--- src/rtl/apb4_mem_slave.sv ---
// APB4 scratchpad memory slave with byte strobes, wait states and error/violation reporting.
// Optional build macro APB_MEM_WPROT_EN makes the lowest WPROT_WORDS words read-only.
module apb4_mem_slave #(
  parameter int unsigned DATA_WIDTH  = 32,
  parameter int unsigned MEM_DEPTH   = 16,
  parameter int unsigned PADDR_W     = 12,
  parameter int unsigned WAIT_STATES = 0,
  parameter int unsigned WPROT_WORDS = 4
) (
  input  logic                    pclk_i,
  input  logic                    preset_i,
  input  logic                    psel_i,
  input  logic                    penable_i,
  input  logic                    pwrite_i,
  input  logic [PADDR_W-1:0]      paddr_i,
  input  logic [DATA_WIDTH-1:0]   pwdata_i,
  input  logic [DATA_WIDTH/8-1:0] pstrb_i,
  output logic [DATA_WIDTH-1:0]   prdata_o,
  output logic                    pready_o,
  output logic                    pslverr_o,
  output logic [7:0]              viol_cnt_o
);

  localparam int unsigned NB  = DATA_WIDTH / 8;
  localparam int unsigned OFF = $clog2(NB);
  localparam int unsigned IW  = PADDR_W - OFF;
  localparam int unsigned MIW = (MEM_DEPTH > 1) ? $clog2(MEM_DEPTH) : 1;

`ifdef APB_MEM_WPROT_EN
  localparam bit WprotEn = 1'b1;
`else
  localparam bit WprotEn = 1'b0;
`endif

  typedef enum logic [0:0] {StIdle, StAccess} state_e;

  state_e                  state_q;
  logic [3:0]              wcnt_q;
  logic [PADDR_W-1:0]      addr_q;
  logic                    write_q;
  logic [DATA_WIDTH-1:0]   wdata_q;
  logic [NB-1:0]           strb_q;
  logic [7:0]              viol_q;
  logic [DATA_WIDTH-1:0]   mem [MEM_DEPTH];

  logic [IW-1:0]  idx;
  logic [31:0]    idx_ext;
  logic [MIW-1:0] mem_idx;
  logic           misal_err;
  logic           range_err;
  logic           wprot_err;
  logic           err;
  logic           ready;
  logic           viol;

  assign idx     = addr_q[PADDR_W-1:OFF];
  assign idx_ext = 32'(idx);
  assign mem_idx = MIW'(idx_ext);

  if (OFF > 0) begin : g_align
    assign misal_err = |addr_q[OFF-1:0];
  end else begin : g_noalign
    assign misal_err = 1'b0;
  end

  assign range_err = (idx_ext >= MEM_DEPTH);
  assign wprot_err = WprotEn && write_q && (idx_ext < WPROT_WORDS);
  assign err       = range_err | misal_err | wprot_err;

  assign ready = (state_q == StAccess) && (wcnt_q == 4'd0);

  // Setup-less enable in idle, or a dropped strobe before completion.
  assign viol = ((state_q == StIdle) && psel_i && penable_i) ||
                ((state_q == StAccess) && !(psel_i && penable_i));

  assign pready_o   = ready;
  assign pslverr_o  = ready & err;
  assign prdata_o   = (ready && !write_q && !err) ? mem[mem_idx] : '0;
  assign viol_cnt_o = viol_q;

  always_ff @(posedge pclk_i) begin
    if (preset_i) begin
      state_q <= StIdle;
      wcnt_q  <= 4'd0;
      addr_q  <= '0;
      write_q <= 1'b0;
      wdata_q <= '0;
      strb_q  <= '0;
      viol_q  <= 8'd0;
      mem     <= '{default: '0};
    end else begin
      if (viol && (viol_q != 8'hFF)) begin
        viol_q <= viol_q + 8'd1;
      end
      unique case (state_q)
        StIdle: begin
          if (psel_i && !penable_i) begin
            addr_q  <= paddr_i;
            write_q <= pwrite_i;
            wdata_q <= pwdata_i;
            strb_q  <= pstrb_i;
            wcnt_q  <= 4'(WAIT_STATES);
            state_q <= StAccess;
          end
        end
        StAccess: begin
          if (!(psel_i && penable_i)) begin
            state_q <= StIdle;
          end else if (wcnt_q != 4'd0) begin
            wcnt_q <= wcnt_q - 4'd1;
          end else begin
            if (write_q && !err) begin
              for (int unsigned b = 0; b < NB; b++) begin
                if (strb_q[b]) mem[mem_idx][8*b +: 8] <= wdata_q[8*b +: 8];
              end
            end
            state_q <= StIdle;
          end
        end
        default: state_q <= StIdle;
      endcase
    end
  end

endmodule

--- config.mk ---
export PLATFORM = asap7
export DESIGN_NAME = apb4_mem_slave
export DESIGN_NICKNAME = d
export VERILOG_FILES = /design/src/rtl/apb4_mem_slave.sv
export SDC_FILE = /design/constraint.sdc
export NUM_CORES = 1
export LEC_CHECK = 0
export ABC_CLOCK_PERIOD_IN_PS = 371
export BUFFER_PORTS_ARGS = -buffer_cell BUFx2_ASAP7_75t_R
export CAP_MARGIN = 20
export CORE_MARGIN = 1
export CORE_UTILIZATION = 56
export CORNER = BC
export CTS_BUF_LIST = BUFx4_ASAP7_75t_R BUFx8_ASAP7_75t_R
export CTS_CLUSTER_DIAMETER = 10
export DETAILED_ROUTE_END_ITERATION = 8
export PLACE_DENSITY = 0.75
export REMOVE_ABC_BUFFERS = 1
export SLEW_MARGIN = 40
export SYNTH_ARGS = -nofsm -noshare
export SYNTH_HDL_FRONTEND = slang
export SYNTH_SLANG_ARGS = --single-unit
--- constraint.sdc ---
# times in ps, capacitances in fF
create_clock -name pclk_i -period 371 [get_ports pclk_i]
set_input_delay 55.65 -clock pclk_i [delete_from_list [all_inputs] [get_ports pclk_i]]
set_output_delay 55.65 -clock pclk_i [all_outputs]
set_load 2 [all_outputs]
==> run_results.csv, run 1 <==
group,metric,value,unit
timing,slew_headroom,1.54,%
placement,dpl_cell_area,451,um^2
placement,hpwlAfterDp,6.75,mm
power,switching_power,1.24,mW
clock_network,cts_buffer_depth,3,
timing,max_freq,2.19,GHz
clock_network,holdBufCountCts,0,
status,failed_checks,"setup timing",
timing,holdWs,6.14,ps
final_layout,utilization,58.3,%
setup_path,critPathMaxFanout,131,
global_route,grt_max_degree,132,
power,pwr-share-comb,10.6,%
drt,drt-pass1-iter-count,4,
final_layout,fin_area,471,um^2
die,dieHeight,30.5,um
die,io_pins,95,
power,ir_drop,3.58,mV
final_layout,finalNonFillerCells,3437,
power,p_int,3.74,mW
die,die_area,930,um^2
timing,hold_viol,0,
hold_path,hp-class,"input pin to register",
clock_network,clk_latency,69,ps
final_layout,final_nets,3179,
clock_network,cts_root_buf,"BUFx8",
global_route,grt_pass1_wl,16.4,mm
setup_path,arrival,402,ps
timing,setup-tns-final,-2146,ps
placement,placed_cells,3307,
timing,slew_violations,0,
drt,wl,10.8,mm
power,power_density,10600,mW/mm^2
setup_path,crit_type,"register to output pin",
timing,finalCriticalPeriod,457,ps
power,switching_share,24.9,%
final_layout,final_cell_mix,"DFFHQNx1, AND4x1, AOI211x1",
yosys,netlist_area,455,um^2
final_layout,syn_to_final_growth,3.47,%
yosys,synth.area.top_cells,"DFFHQNx1, AOI211x1, AND4x1",
clock_network,htree_levels,3,
run,cap_violations,0,
setup_path,endpoint_kind,"output pin",
yosys,synth_top_area_share,36.8,%
timing,period_share,123,%
drt,drcViolationCount,0,
final_layout,drive_above_1_share,25.7,%
drt,vias,32900,
die,die_w,30.5,um
clock_network,clock_sinks,574,
die,design.core.area,807,um^2
yosys,yosysSeqAreaShare,36.8,%
global_route,gr-total-overflow,0,
timing,tightest_slew,315,ps
placement,gp_congestion,0.584,
yosys,ys_types,32,
power,seq_power_share,48.4,%
yosys,synth_seq_cells,574,
power,p_leak,273,nW
yosys,ys_warn_count,1,
drt,routedWlPerCell,3.15,um
drt,vias_per_cell,9.56,
yosys,yosysTopAreaCell,"DFFHQNx1",
final_layout,antenna_cells,0,
die,initial_utilization,56.4,%
drt,drt_iter0_markers,923,
clock_network,path_clk_slew,13,ps
timing,worst_slack,-86.2,ps
yosys,netlist_instances,3229,
timing,clock_skew,5.34,ps
setup_path,crit_path_start_kind,"register",
timing,setup_viol_count_final,85,
power,pwr-share-clk,41.0,%
global_route,grt_usage,13.5,%
global_route,grt_pass1_vias,29500,
setup_path,crit_required,315,ps
clock_network,numCtsBuffers,67,
die,rows,105,
drt,antenna_left,0,
yosys,syn_avg_cell_area,0.141,um^2
clock_network,cts_tree,"built",
placement,io_buffers,94,
status,status,"finished, violations left",
final_layout,mostFrequentLayoutCell,"DFFHQNx1",
[sequential cells by signal, indices dropped and copies added (netlist names)]
register	count
wcnt_q	4
strb_q	4
mem	512
wdata_q	32
write_q	1
state_q	1
addr_q	12
viol_cnt_o	8
[through the flow]
step                      worst slack [ps]  power [mW]
after floorplan                      -2638        3.24
after global placement                62.7        2.99
after detailed placement              58.9        2.99
after CTS                             1.79        4.96
after global routing                 -70.7        5.07
final                                -86.2        4.98
[synth_stat cells]
cell type,n
OR4x1,4
AND2x2,9
AND3x1,10
OAI21x1,2
BUFx4f,20
AO31x2,1
XNOR2x2,2
AOI21x1,2
BUFx3,54
BUFx5,1
AO32x1,1
BUFx10,1
AND5x2,7
AND5x1,10
AO33x2,32
AOI211x1,480
OA211x2,338
AND4x1,486
NAND3x1,15
NOR2x1,12
DFFHQNx1,574
BUFx12f,6
NAND2x1,286
OR2x2,41
AO21x1,37
BUFx6f,6
BUFx2,307
OR3x1,139
INVx1,309
NAND3x2,34
INVx2,1
OR5x1,2
[critical path, cell delays in order (launching register included)]
cell      delay (ps)
DFFHQNx2          46
BUFx10            28
OA211x2           90
OR3x1             25
AO33x2            30
BUFx2             16
[cells by family (layout without fill, tap and decap cells)]
logic type | count (synthesis) | count (layout) | share of synthesized area (%)
AND/OR/NAND/NOR | 1055 | 1055 | 24.0
AO/OA/AOI/OAI | 893 | 893 | 29.0
XOR/XNOR | 2 | 2 | 0.0705
flip-flops | 574 | 574 | 36.8
buffers and inverters | 705 | 650 | 10.1
[path summary, 6_finish.rpt]
path / from / end / slack (ps) / depth (start not counted)
hold reg to reg: mem[268] / mem[268] / 40 / 1
setup reg to reg: addr_q[5] / mem[420] / -27 / 6
hold / removal: paddr_i[10] / addr_q[10] / 6 / 2
setup / recovery: addr_q[5] / prdata_o[22] / -86 / 5
[power by group through the flow]
stage	registers [mW]	clock network (mW)	logic, mW
3_3_place_gp	2.49	0	0.503
5_1_grt	2.41	2.12	0.542
4_1_cts	2.41	2.04	0.508
2_1_floorplan	2.52	0	0.720
3_5_place_dp	2.49	0	0.507
6_report	2.41	2.04	0.528
[area by class of cell]
type,instances,area (um^2)
Inverter,310,13.6
Timing Repair Buffer,223,22.1
Clock inverter,8,0.569
Sequential cell,574,167
Tap cell,263,7.67
Multi-Input combinational cell,1950,242
Clock buffer,109,17.2
Fill cell,3806,336
[what timing repair did]
item,4_1_cts,5_1_grt
setup buffers,0,11
setup endpoints to repair,32,29
pin swaps,0,28
cloned,0,2
resized for setup,2,12
[layer usage]
layer | up-vias | wire length (um) | track usage (%)
M1 | 11800 | - | -
M2 | 18200 | 3870 | 32.0
M3 | 2591 | 5360 | 27.6
M4 | 243 | 1320 | 3.45
M5 | 0 | 275 | 2.64
M6 | 0 | 0 | 0
M7 | - | 0 | 0
(Power assumes the default switching activity.)
==> inputs of run 2 (changes only) <==
--- a/config.mk
+++ b/config.mk
@@ -5,7 +5,6 @@
 export SDC_FILE = /design/constraint.sdc
 export NUM_CORES = 1
 export LEC_CHECK = 0
-export ABC_CLOCK_PERIOD_IN_PS = 371
 export BUFFER_PORTS_ARGS = -buffer_cell BUFx2_ASAP7_75t_R
 export CAP_MARGIN = 20
 export CORE_MARGIN = 1
@@ -14,7 +13,7 @@
 export CTS_BUF_LIST = BUFx4_ASAP7_75t_R BUFx8_ASAP7_75t_R
 export CTS_CLUSTER_DIAMETER = 10
 export DETAILED_ROUTE_END_ITERATION = 8
-export PLACE_DENSITY = 0.75
+export PLACE_DENSITY_LB_ADDON = 0.05
 export REMOVE_ABC_BUFFERS = 1
 export SLEW_MARGIN = 40
 export SYNTH_ARGS = -nofsm -noshare
==> run_results.csv, run 2 (synthesized netlist as in run 1, its figures left out) <==
group,metric,value,unit
status,status,"finished, violations left",
status,failed_checks,"setup timing",
drt,drt-pass1-iter-count,7,
run,cap_violations,0,
final_layout,drive_above_1_share,25.6,%
drt,drt_iter0_markers,902,
die,design.core.area,807,um^2
timing,holdWs,5.74,ps
global_route,grt_usage,14.4,%
placement,placed_cells,3299,
final_layout,top_regs,"mem (512), wdata_q (32), addr_q (12)",
global_route,grt_pass1_wl,17.1,mm
setup_path,arrival,318,ps
drt,routedWlPerCell,3.35,um
drt,wl,11.5,mm
power,power_density,10900,mW/mm^2
die,die_w,30.5,um
timing,clock_skew,5.28,ps
hold_path,hp-class,"input pin to register",
timing,finalCriticalPeriod,374,ps
final_layout,mostFrequentLayoutCell,"DFFHQNx1",
timing,period_share,101,%
timing,slew_violations,0,
drt,route.m3.wl,5.74,mm
power,switching_power,1.27,mW
clock_network,htree_levels,3,
timing,worst_slack,-2.98,ps
power,pwr-share-comb,10.4,%
setup_path,critPathMaxFanout,48,
drt,m4_length,1.15,mm
timing,setup-tns-final,-13.0,ps
clock_network,path_clk_slew,11,ps
clock_network,cts_buffer_depth,3,
clock_network,cts_tree,"built",
final_layout,largest_reg_flops,512,
power,p_int,3.87,mW
power,power,5.14,mW
drt,antenna_left,0,
drt,vias_per_cell,9.60,
setup_path,crit_path_start_kind,"register",
power,ir_drop,3.78,mV
setup_path,crit_required,315,ps
final_layout,largest-register,"mem",
clock_network,numCtsBuffers,71,
timing,hold_viol,0,
timing,grt_setup_unrepaired,"true",
power,p_leak,275,nW
placement,gp_congestion,0.574,
placement,io_buffers,94,
global_route,grt_max_degree,108,
drt,drcViolationCount,0,
power,switching_share,24.8,%
clock_network,clk_latency,70,ps
final_layout,finalNonFillerCells,3435,
final_layout,num-fill-cells,4055,
die,dieHeight,30.5,um
setup_path,endpoint_kind,"output pin",
die,die_area,930,um^2
placement,dpl_cell_area,450,um^2
timing,setup_viol_count_final,6,
timing,tightest_slew,165,ps
power,seq_power_share,47.0,%
global_route,gr-total-overflow,0,
placement,hpwlAfterDp,6.93,mm
die,rows,105,
setup_path,crit_type,"register to output pin",
drt,wl_m2,4.35,mm
timing,slew_headroom,48.3,%
power,pwr-share-clk,42.7,%
die,io_pins,95,
clock_network,cts_root_buf,"BUFx8",
die,initial_utilization,56.4,%
final_layout,final_cell_mix,"DFFHQNx1, AND4x1, AOI211x1",
final_layout,antenna_cells,0,
clock_network,clock_sinks,574,
final_layout,final_nets,3172,
drt,vias,33000,
final_layout,fin_area,472,um^2
global_route,grt_pass1_vias,29400,
final_layout,syn_to_final_growth,3.86,%
timing,max_freq,2.67,GHz
[run 2: cell type report]
class / count / area [um^2] / area share (%)
Clock inverter: 7 / 0.714 / 0.151
Clock buffer: 119 / 19.0 / 4.02
Inverter: 310 / 13.6 / 2.89
Timing Repair Buffer: 212 / 21.9 / 4.64
Sequential cell: 574 / 167 / 35.4
Tap cell: 263 / 7.67 / 1.62
Multi-Input combinational cell: 1950 / 242 / 51.2
[run 2: per-layer routing]
metal / vias to the layer above / share of wire, % / track usage (%)
M7: - / 0.096 / 0.125
M6: 2 / 0.035 / 0
M5: 4 / 2.2 / 2.36
M4: 248 / 10 / 3.01
M3: 2231 / 50 / 29.6
M2: 18700 / 38 / 34.6
M1: 11800 / - / -
[run 2: stage by stage]
stage	utilization, %	setup WS [ps]
CTS	58.3	5.62
detailed placement	55.8	73.7
finish	58.6	-2.98
global route	58.6	-12.0
global placement	55.8	70.7
floorplan	-	-2638
[run 2: power by group through the flow]
stage          logic (mW)  clock network [mW]  registers (mW)
4_1_cts             0.517                2.20            2.41
3_5_place_dp        0.514                   0            2.49
2_1_floorplan       0.720                   0            2.52
6_report            0.533                2.19            2.41
5_1_grt             0.549                2.28            2.41
3_3_place_gp        0.512                   0            2.49
[run 2: worst paths after layout]
kind / slack [ps] / end / cells past startpoint / start
setup / recovery: -3 / prdata_o[3] / 7 / addr_q[3]
setup reg to reg: 47 / mem[327] / 6 / addr_q[5]
hold / removal: 6 / addr_q[0] / 2 / paddr_i[0]
hold reg to reg: 40 / mem[299] / 1 / mem[299]
[run 2: timing repair]
action / in CTS / in global routing
setup endpoints to repair: 13 / 25
setup buffers: 3 / 2
hold buffers: 1 / 0
hold endpoints to repair: 1 / 0
cloned: 0 / 3
resized for setup: 1 / 23
pin swaps: 0 / 9
[run 2: critical path, cell delays in order, from the launching register on]
cell      delay, ps
DFFHQNx3         58
BUFx3            19
BUFx10           20
BUFx12f          24
OA211x2          33
OR3x1            21
AO33x2           29
BUFx2            16
==> inputs of run 3 (changes only) <==
--- a/config.mk
+++ b/config.mk
@@ -5,9 +5,11 @@
 export SDC_FILE = /design/constraint.sdc
 export NUM_CORES = 1
 export LEC_CHECK = 0
+export ABC_AREA = 1
 export BUFFER_PORTS_ARGS = -buffer_cell BUFx2_ASAP7_75t_R
 export CAP_MARGIN = 20
-export CORE_MARGIN = 1
+export CORE_ASPECT_RATIO = 1.1
+export CORE_MARGIN = 1.5
 export CORE_UTILIZATION = 56
 export CORNER = BC
 export CTS_BUF_LIST = BUFx4_ASAP7_75t_R BUFx8_ASAP7_75t_R
==> run_results.csv, run 3 <==
group,metric,value,unit
power,power,4.87,mW
hold_path,hp-class,"input pin to register",
global_route,grt_pass1_wl,18.9,mm
power,p_leak,324,nW
timing,slew_violations,0,
die,die_area,0.00109,mm^2
die,design.core.area,895,um^2
drt,drt-pass1-iter-count,6,
final_layout,largest-register,"mem",
power,power_density,9360,mW/mm^2
yosys,netlist_area,504,um^2
drt,drcViolationCount,0,
setup_path,rrSetupSlack,59,ps
placement,io_buffers,94,
run,cap_violations,0,
final_layout,final_nets,3836,
yosys,synth_seq_cells,574,
final_layout,largest_reg_flops,512,
timing,setup_viol_count_final,0,
timing,max_freq,2.76,GHz
final_layout,top_regs,"mem (512), wdata_q (32), addr_q (12)",
die,rows,116,
final_layout,antenna_cells,0,
clock_network,cts_buffer_depth,3,
setup_path,endpoint_kind,"output pin",
final_layout,mostFrequentLayoutCell,"INVx1",
setup_path,cp_top_family,"buffers and inverters",
yosys,ys_types,31,
yosys,synth.area.top_cells,"DFFHQNx1, AOI21x1, NAND3x1",
timing,clock_skew,6.88,ps
timing,tightest_slew,188,ps
final_layout,syn_to_final_growth,3.41,%
yosys,ys_warn_count,1,
setup_path,arrival,307,ps
yosys,synth_top_area_share,33.2,%
placement,gp_congestion,0.574,
yosys,syn_avg_cell_area,0.132,um^2
status,status,"finished clean",
clock_network,clk_latency,71,ps
yosys,yosysSeqAreaShare,33.2,%
final_layout,drive_above_1_share,17.2,%
drt,drt_iter0_markers,600,
yosys,yosysMostFrequentCell,"INVx1",
placement,hpwlAfterDp,7.95,mm
clock_network,cts_tree,"built",
setup_path,crit_path_start_kind,"register",
setup_path,critPathMaxFanout,33,
timing,holdWs,6.13,ps
setup_path,crit_buf_inv,4,
setup_path,cp_slowest_cell,"DFFHQNx2",
timing,period_share,97.8,%
clock_network,htree_levels,3,
setup_path,crit_required,315,ps
setup_path,crit_chain,"INVx2 -> NOR2x2 -> BUFx3 -> BUFx6f -> AO22x1 -> OAI21x1 -> AND2x2 -> AOI21x1 -> BUFx2",
die,io_pins,95,
timing,grt_setup_unrepaired,"false",
clock_network,cts_root_buf,"BUFx8",
setup_path,crit_type,"register to output pin",
final_layout,fin_area,521,um^2
timing,hold_viol,0,
yosys,synth-async-reset-ratio,0,%
timing,slew_headroom,41.2,%
final_layout,final_cell_mix,"INVx1, DFFHQNx1, AOI21x1",
final_layout,utilization,58.2,%
power,ir_drop,3.33,mV
drt,wl,13.0,mm
die,die_w,31.6,um
global_route,grt_max_degree,129,
clock_network,path_clk_slew,12,ps
global_route,gr-total-overflow,0,
drt,routedWlPerCell,3.16,um
drt,vias,35700,
global_route,grt_pass1_vias,32000,
yosys,netlist_instances,3813,
die,initial_utilization,56.3,%
die,dieHeight,34.5,um
yosys,synth_commonest_cells,"INVx1, DFFHQNx1, AOI21x1",
placement,dpl_cell_area,496,um^2
clock_network,clock_sinks,574,
timing,finalCriticalPeriod,363,ps
clock_network,numCtsBuffers,69,
setup_path,slowest_delay,60,ps
drt,vias_per_cell,8.66,
drt,antenna_left,0,
yosys,ys.flop_type,"DFFHQNx1",
yosys,yosysTopAreaCell,"DFFHQNx1",
global_route,grt_usage,13.9,%
## run 3: changes by cell type after synthesis, sizes merged, moves of 139 or more
| cell | previous run | this run |
|---|---|---|
| NAND2 | 286 | 35 |
| OA211 | 338 | 16 |
| AOI21 | 2 | 552 |
| AO22 | 0 | 256 |
| OAI21 | 2 | 453 |
| INV | 310 | 596 |
| AND4 | 486 | 2 |
| NAND3 | 49 | 392 |
| OR3 | 139 | 0 |
| AOI211 | 480 | 2 |
## run 3: cell type report
type                    count  area, um^2
repair buffers            302        29.4
fillers                  4635         374
well taps                 291        8.49
clock buffers             105        16.7
clock inverters            11       0.744
multi-input cells        2240         272
inverters                 596        26.3
flip-flops and latches    574         167
## run 3: where the power goes
part           switching (mW)  internal (mW)
Clock                   0.883           1.15
Combinational           0.352          0.106
Sequential             0.0269           2.36
## run 3: through the flow
stage | cells | setup WS, ps | TNS, ps
floorplan | 3407 | -271 | -133705
global placement | 3923 | 57.1 | 0
detailed placement | 3927 | 54.1 | 0
CTS | 4089 | 0.300 | 0
global route | 4119 | 0.289 | 0
finish | 4119 | 8.24 | 0
## run 3: what timing repair did
item	4_1_cts	5_1_grt
cloned	0	3
hold buffers	46	1
gates resized for setup	3	6
pin swaps	0	2
endpoints found under the hold margin	46	1
setup buffers	0	10
endpoints found under the setup margin	27	29
## run 3: logic make-up after synthesis
| kind of cell | Yosys count | share of synthesized area [%] |
|---|---|---|
| compound gates | 1541 | 35.3 |
| xor+xnor | 3 | 0.0955 |
| buf+inv | 1002 | 13.0 |
| flops | 574 | 33.2 |
| simple gates | 693 | 18.3 |
## run 3: final timing paths
kind              cells after the start         from     endpoint
setup / recovery                      9    addr_q[2]  prdata_o[4]
setup reg to reg                      7    addr_q[3]     mem[336]
hold / removal                        2  pwdata_i[0]   wdata_q[0]
hold reg to reg                       3     mem[178]     mem[178]
## run 3: metal layers
layer	up-vias	track usage [%]	routed length (um)
M7	-	0.0356	3
M3	2202	30.6	6800
M6	2	0.00562	1
M1	12900	-	-
M2	20300	31.1	4630
M5	4	2.85	334
M4	250	2.45	1240
